--- config.mk ---
export PLATFORM = asap7
export DESIGN_NAME = vga_scan_out
export DESIGN_NICKNAME = d
export VERILOG_FILES = /design/src/rtl/vga_scan_out.sv
export SDC_FILE = /design/constraint.sdc
export NUM_CORES = 1
export LEC_CHECK = 0
export BUFFER_PORTS_ARGS = -buffer_cell BUFx3_ASAP7_75t_R
export CAP_MARGIN = 20
export CORE_MARGIN = 0.75
export CORE_UTILIZATION = 53
export CORNER = WC
export DETAILED_ROUTE_END_ITERATION = 8
export PLACE_DENSITY = 0.89
export SLEW_MARGIN = 20
export SYNTH_ARGS = -nofsm -noshare
export SYNTH_HDL_FRONTEND = slang
export SYNTH_SLANG_ARGS = --single-unit
--- constraint.sdc ---
# times in ps, capacitances in fF
create_clock -name Clk -period 481 [get_ports Clk]
set_clock_uncertainty 5 [all_clocks]
set_input_delay 72.15 -clock Clk [delete_from_list [all_inputs] [get_ports Clk]]
set_output_delay 72.15 -clock Clk [all_outputs]
set_load 3 [all_outputs]
--- src/rtl/vga_scan_out.sv ---
// VGA raster generator: 25 MHz pixel strobe derived from a 50 MHz clock, line/frame
// counters, and a one-pixel output pipeline for the colour, sync and blanking signals.
module vga_scan_out #(
  parameter int H_ACTIVE = 640,
  parameter int H_FP     = 16,
  parameter int H_SYNC   = 96,
  parameter int H_BP     = 48,
  parameter int V_ACTIVE = 480,
  parameter int V_FP     = 10,
  parameter int V_SYNC   = 2,
  parameter int V_BP     = 33
) (
  input  logic       Clk,
  input  logic       Reset_n,
  input  logic [7:0] Red,
  input  logic [7:0] Green,
  input  logic [7:0] Blue,
  output logic [9:0] DrawX,
  output logic [9:0] DrawY,
  output logic       VGA_CLK,
  output logic       VGA_HS,
  output logic       VGA_VS,
  output logic       VGA_BLANK_N,
  output logic       VGA_SYNC_N,
  output logic [7:0] VGA_R,
  output logic [7:0] VGA_G,
  output logic [7:0] VGA_B,
  output logic       frame_start
);

  localparam logic [9:0] H_VIS    = 10'(H_ACTIVE);
  localparam logic [9:0] H_LAST   = 10'(H_ACTIVE + H_FP + H_SYNC + H_BP - 1);
  localparam logic [9:0] HS_START = 10'(H_ACTIVE + H_FP);
  localparam logic [9:0] HS_END   = 10'(H_ACTIVE + H_FP + H_SYNC);
  localparam logic [9:0] V_VIS    = 10'(V_ACTIVE);
  localparam logic [9:0] V_LAST   = 10'(V_ACTIVE + V_FP + V_SYNC + V_BP - 1);
  localparam logic [9:0] VS_START = 10'(V_ACTIVE + V_FP);
  localparam logic [9:0] VS_END   = 10'(V_ACTIVE + V_FP + V_SYNC);

  logic       pix_en_r;
  logic [9:0] hc_r;
  logic [9:0] vc_r;
  logic       hs_r;
  logic       vs_r;
  logic       blank_n_r;
  logic [7:0] red_r;
  logic [7:0] green_r;
  logic [7:0] blue_r;
  logic       frame_start_r;

  logic       h_wrap_s;
  logic       v_wrap_s;
  logic [9:0] hc_next_s;
  logic [9:0] vc_next_s;
  logic       vis_s;
  logic       hs_s;
  logic       vs_s;

  // Next counter values and raw (pre-register) timing decodes from the current position.
  always_comb begin
    h_wrap_s = (hc_r == H_LAST);
    v_wrap_s = (vc_r == V_LAST);
    if (h_wrap_s) begin
      hc_next_s = 10'd0;
      if (v_wrap_s) begin
        vc_next_s = 10'd0;
      end else begin
        vc_next_s = vc_r + 10'd1;
      end
    end else begin
      hc_next_s = hc_r + 10'd1;
      vc_next_s = vc_r;
    end
    vis_s = (hc_r < H_VIS) && (vc_r < V_VIS);
    hs_s  = !((hc_r >= HS_START) && (hc_r < HS_END));
    vs_s  = !((vc_r >= VS_START) && (vc_r < VS_END));
  end

  // Pixel strobe: toggles every clock, so pixel work happens on every other edge.
  always_ff @(posedge Clk or negedge Reset_n) begin
    if (!Reset_n) begin
      pix_en_r <= 1'b0;
    end else begin
      pix_en_r <= ~pix_en_r;
    end
  end

  // Raster counters advance once per pixel; both wrap together at the frame end.
  always_ff @(posedge Clk or negedge Reset_n) begin
    if (!Reset_n) begin
      hc_r <= 10'd0;
      vc_r <= 10'd0;
    end else if (pix_en_r) begin
      hc_r <= hc_next_s;
      vc_r <= vc_next_s;
    end else begin
      hc_r <= hc_r;
      vc_r <= vc_r;
    end
  end

  // Output pipeline: colour, syncs and blanking share one register stage so they stay aligned.
  always_ff @(posedge Clk or negedge Reset_n) begin
    if (!Reset_n) begin
      hs_r      <= 1'b1;
      vs_r      <= 1'b1;
      blank_n_r <= 1'b0;
      red_r     <= 8'd0;
      green_r   <= 8'd0;
      blue_r    <= 8'd0;
    end else if (pix_en_r) begin
      hs_r      <= hs_s;
      vs_r      <= vs_s;
      blank_n_r <= vis_s;
      red_r     <= vis_s ? Red   : 8'd0;
      green_r   <= vis_s ? Green : 8'd0;
      blue_r    <= vis_s ? Blue  : 8'd0;
    end else begin
      hs_r      <= hs_r;
      vs_r      <= vs_r;
      blank_n_r <= blank_n_r;
      red_r     <= red_r;
      green_r   <= green_r;
      blue_r    <= blue_r;
    end
  end

  // Single-clock pulse on the pixel edge that reloads the origin; clears on the next edge.
  always_ff @(posedge Clk or negedge Reset_n) begin
    if (!Reset_n) begin
      frame_start_r <= 1'b0;
    end else begin
      frame_start_r <= pix_en_r && h_wrap_s && v_wrap_s;
    end
  end

  assign DrawX       = hc_r;
  assign DrawY       = vc_r;
  assign VGA_CLK     = pix_en_r;
  assign VGA_HS      = hs_r;
  assign VGA_VS      = vs_r;
  assign VGA_BLANK_N = blank_n_r;
  assign VGA_SYNC_N  = 1'b0;
  assign VGA_R       = red_r;
  assign VGA_G       = green_r;
  assign VGA_B       = blue_r;
  assign frame_start = frame_start_r;

endmodule

==> flow_summary.json, run 1 <==
{
  "synthTopCellsByArea": "DFFASRHQNx1, AO22x1, INVx1",
  "numCtsBuffers": 5,
  "htree_levels": 2,
  "m3_length_um": 326,
  "cts-root-buf": "BUFx2",
  "finalSetupViolations": 0,
  "path_class": "reg2reg",
  "avgSynthCellArea_um2": 0.158,
  "ys.flop_type": "DFFASRHQNx1",
  "layout.nets": 391,
  "coreArea_um2": 61.7,
  "wl_per_cell_um": 1.63,
  "synthArstFlopShare_pct": 100,
  "yosys.area.top_type": "DFFASRHQNx1",
  "grt_pass1_vias": 2459,
  "finalPower_uw": 134,
  "start_kind": "register",
  "num_rows": 29,
  "post-route-min-period_ps": 469,
  "die_h_um": 9.41,
  "track_usage_pct": 9.93,
  "die_area_um2": 88.6,
  "antenna_left": 0,
  "synth.top_cell.area_share_pct": 56.0,
  "vias": 2597,
  "crit_required_ps": 532,
  "fillCellCount": 279,
  "io_buffers": 74,
  "cp-startpoint": "DrawX[3]",
  "synth.distinct_cells": 29,
  "p_sw_share_pct": 30.0,
  "combPwrFrac_pct": 15.5,
  "tns_ps": 0,
  "wirelength_um": 689,
  "report.final.slew_viol_count": 0,
  "clkPwrFrac_pct": 33.2,
  "crit_fanout": 7,
  "place_congestion": 0.526,
  "fin_area_um2": 46.0,
  "p_int_uw": 93.4,
  "slew_headroom_pct": 46.0,
  "grt_pass1_wl_um": 1140,
  "end_kind": "register",
  "regArea_um2": 18.6,
  "wl_m2_um": 251,
  "placed_cell_area_um2": 43.5,
  "firstDrtPassIters": 3,
  "worst_pin_slew_ps": 173,
  "cts_setup_buffers": 0,
  "drv_cap": 0,
  "period_share_pct": 97.5,
  "grt_remaining_overflow": 0,
  "cts_sinks": 49,
  "n_antenna_cell": 0,
  "area_delta_synth_final_pct": 38.6,
  "yosysSeqAreaShare_pct": 56.0,
  "first_iter_violations": 52,
  "hold_viol": 0,
  "synth_cells": 210,
  "rsz0062_at_grt": "no",
  "holdCritPathClass": "in2async",
  "synth.most_common_cell": "INVx1",
  "clockBufferDepth": 2,
  "wl_m4_um": 96,
  "outcome": "complete, no violations",
  "ys_ff_latch": 49,
  "synth_area_um2": 33.2,
  "fmax_mhz": 2130,
  "ioPinCount": 76,
  "ys_warn_count": 1,
  "fin_util_pct": 74.5,
  "synthTopCellsByCount": "INVx1, DFFASRHQNx1, AO22x1",
  "leakagePower_uw": 0.502,
  "drive_gt1_share_pct": 40.7,
  "worstPathArrival_ps": 520,
  "start_util_pct": 53.8,
  "die_width_um": 9.41,
  "p_sw_uw": 40.3,
  "viasPerCell": 6.13,
  "drc": 0,
  "ir_drop_uv": 954,
  "grt_max_degree": 39,
  "path_clk_slew_ps": 66,
  "multi_input_area_um2": 11.7,
  "dp_hpwl_um": 496,
  "timing.rr.start": "DrawX[3]",
  "p_per_area_nw_per_um2": 2920,
  "clk_latency_ps": 84,
  "power_frac_seq_pct": 51.4,
  "tritoncts": "done"
}
[metrics by stage]
step / hold WS (ps) / worst slack [ps] / std cells
2_1_floorplan: 24.3 / 22.6 / 258
3_3_place_gp: 95.5 / 28.4 / 391
3_5_place_dp: 96.1 / 23.6 / 391
4_1_cts: 0.0914 / 13.2 / 423
5_1_grt: 18.1 / 0.331 / 424
6_report: 16.9 / 12.2 / 424
[per-layer routing]
layer	track usage (%)	part of all wire (%)	up-vias
M5	1.95	2.2	0
M6	0	0	0
M4	3.64	14	28
M1	-	-	951
M7	0	0	-
M2	24.2	36	1394
M3	19.0	47	224
[worst paths after layout]
path / to / slack, ps / cells past startpoint
max: DrawY[5] / 12 / 5
min: VGA_R[2] / 17 / 2
max reg2reg: DrawY[5] / 12 / 5
min reg2reg: VGA_BLANK_N / 94 / 2
max in group asynchronous: VGA_CLK / 306 / 3
min in group Clk: VGA_R[1] / 24 / 3
[flip-flops by register name, indices dropped and copies added (netlist names), 8 cells and up]
| name | cells |
|---|---|
| DrawX | 10 |
| DrawY | 10 |
| VGA_B | 8 |
| VGA_G | 8 |
| VGA_R | 8 |
[layout by cell type (no fill, tap or decap), types with 7 or more instances in the layout]
master,instances
AO22x1,24
AND2x2,7
DFFASRHQNx1,49
BUFx3,76
INVx1,50
OR4x1,7
XNOR2x2,8
OR3x1,8
BUFx2,36
TIEHIx1,49
[power groups by stage]
stage | logic, uW | registers (uW) | clock network (uW)
detailed placement | 17.6 | 71.0 | 0
CTS | 20.4 | 68.9 | 45.0
finish | 20.8 | 68.9 | 44.5
global route | 21.9 | 69.1 | 47.5
floorplan | 8.17 | 71.0 | 0
global placement | 17.5 | 71.0 | 0
[critical path, stage by stage, from the launching register on]
cell	delay [ps]
DFFASRHQNx1	113
OR5x2	93
OR5x2	98
BUFx2	52
OR3x1	58
XNOR2x1	21
[kinds of logic after synthesis]
kind of cell,synth area share [%]
flip-flops,56.0
AO/OA/AOI/OAI,14.1
buffers and inverters,8.52
other,0.264
AND/OR/NAND/NOR,15.2
XOR/XNOR,5.93
[area by class of cell]
type	count	area share (%)
Timing Repair Buffer	107	19.4
Inverter	51	4.88
Multi-Input combinational cell	101	25.4
Tie cell	50	4.75
Sequential cell	49	40.4
Clock inverter	2	0.349
Tap cell	58	3.68
Clock buffer	6	1.17
[what timing repair did]
item,in CTS,in global routing
endpoints found under the hold margin,58,1
resized for setup,0,1
hold buffers,24,1
endpoints found under the setup margin,0,1
(Power assumes the default switching activity.)
==> run 2, diff against run 1 <==
--- a/config.mk
+++ b/config.mk
@@ -11,6 +11,7 @@
 export CORE_UTILIZATION = 53
 export CORNER = WC
 export DETAILED_ROUTE_END_ITERATION = 8
+export MAX_ROUTING_LAYER = M5
 export PLACE_DENSITY = 0.89
 export SLEW_MARGIN = 20
 export SYNTH_ARGS = -nofsm -noshare
==> run 2 against run 1 <==
Worst setup slack better by 0.54 ps. Global-route usage is 2.7 points higher. Design area is 0.48% higher. Count of clock-buffer cells in the layout stayed put. Sequential share of layout area is 0.19 points lower. Highest routed layer unchanged.
==> flow_summary.json, run 2 (same netlist as run 1, synthesis figures left out) <==
{
  "fmax_mhz": 2140,
  "period_share_pct": 97.3,
  "ir_drop_uv": 1110,
  "report.final.slew_viol_count": 0,
  "outcome": "complete, no violations",
  "vias": 2540,
  "clockBufferDepth": 2,
  "grt_max_degree": 39,
  "antenna_left": 0,
  "post-route-min-period_ps": 468,
  "die_width_um": 9.41,
  "start_kind": "register",
  "leakagePower_uw": 0.508,
  "slew_headroom_pct": 46.5,
  "viasPerCell": 5.95,
  "fillCellCount": 271,
  "worstPathArrival_ps": 518,
  "hold_viol": 0,
  "cts_sinks": 49,
  "crit_fanout": 7,
  "numCtsBuffers": 5,
  "start_util_pct": 53.8,
  "fin_area_um2": 46.2,
  "layout_commonest_cell": "BUFx3",
  "firstDrtPassIters": 4,
  "area_delta_synth_final_pct": 39.3,
  "finalPower_uw": 134,
  "grt_remaining_overflow": 0,
  "coreArea_um2": 61.7,
  "dp_hpwl_um": 491,
  "holdCritPathClass": "in2async",
  "wl_m2_um": 245,
  "n_antenna_cell": 0,
  "place_congestion": 0.573,
  "wl_m4_um": 100,
  "io_buffers": 74,
  "drc": 0,
  "htree_levels": 2,
  "die_area_um2": 88.6,
  "finalSetupViolations": 0,
  "grt_pass1_wl_um": 1120,
  "first_iter_violations": 37,
  "m3_length_um": 315,
  "track_usage_pct": 12.7,
  "end_kind": "register",
  "num_rows": 29,
  "final_cell_mix": "BUFx3, INVx1, DFFASRHQNx1, TIEHIx1, BUFx2",
  "drv_cap": 0,
  "path_clk_slew_ps": 66,
  "die_h_um": 9.41,
  "wirelength_um": 677,
  "crit_required_ps": 531,
  "drive_gt1_share_pct": 41.2,
  "worst_pin_slew_ps": 171,
  "clk_latency_ps": 84,
  "p_per_area_nw_per_um2": 2910,
  "grt_pass1_vias": 2376,
  "wl_per_cell_um": 1.59,
  "cts-root-buf": "BUFx2",
  "layout.nets": 394,
  "path_class": "reg2reg",
  "ioPinCount": 76,
  "tritoncts": "done",
  "placed_cell_area_um2": 43.5
}
==> run 2: changes by cell type in the layout (fill, tap and decap cells not counted), sizes merged <==
cell | previous run | this run
BUF | 113 | 116
==> run 2: worst paths after layout <==
kind,cells after the start,start,slack [ps],end
setup reg to reg,5,DrawX[2],13,DrawY[5]
min in group Clk,3,Green[1],24,VGA_G[1]
hold / removal,2,Reset_n,23,VGA_R[0]
hold reg to reg,2,VGA_B[4],96,VGA_B[4]
setup / recovery,5,DrawX[2],13,DrawY[5]
max in group asynchronous,3,Reset_n,310,DrawY[3]
==> run 2: timing repair <==
item,4_1_cts,5_1_grt
endpoints found under the hold margin,48,6
setup buffers,0,3
hold buffers,19,6
endpoints found under the setup margin,0,2
gates resized for setup,0,1
==> run 2: cell type report <==
class,instances,area [um^2],area share [%]
Sequential cell,49,18.6,40.2
Clock buffer,6,0.539,1.17
Tap cell,58,1.69,3.66
Inverter,51,2.25,4.86
Tie cell,50,2.19,4.73
Timing Repair Buffer,110,9.13,19.7
Multi-Input combinational cell,101,11.7,25.3
Clock inverter,2,0.160,0.347
==> run 2: stage by stage <==
stage | setup WS [ps] | utilization (%) | instances | hold WS (ps) | TNS (ps)
floorplan | 22.6 | - | 258 | 24.3 | 0
global placement | 28.3 | 70.4 | 391 | 95.6 | 0
detailed placement | 23.4 | 70.4 | 391 | 97.4 | 0
CTS | 12.1 | 73.8 | 418 | 0.0279 | 0
global route | -1.28 | 74.9 | 427 | 18.4 | -1.28
finish | 12.8 | 74.9 | 427 | 22.9 | 0
==> run 2: report_power, final <==
group | internal (uW) | switching, uW
clock network | 15.5 | 29.2
registers | 68.2 | 0.646
logic | 9.68 | 10.7
total | 93.4 | 40.5
==> run 2: critical path, cell delays in order (launching register included) <==
cell and delay (ps):
DFFASRHQNx1 112, OR5x2 92, OR5x2 98, BUFx2 52, OR3x1 58, XNOR2x1 21
==> run 2: routing by layer <==
layer | vias up | global-route usage (%) | part of all wire [%]
M7 | - | - | 0
M6 | 0 | - | 0
M5 | 0 | 2.05 | 2.4
M4 | 26 | 2.94 | 15
M3 | 233 | 18.1 | 47
M2 | 1326 | 24.8 | 36
M1 | 955 | - | -
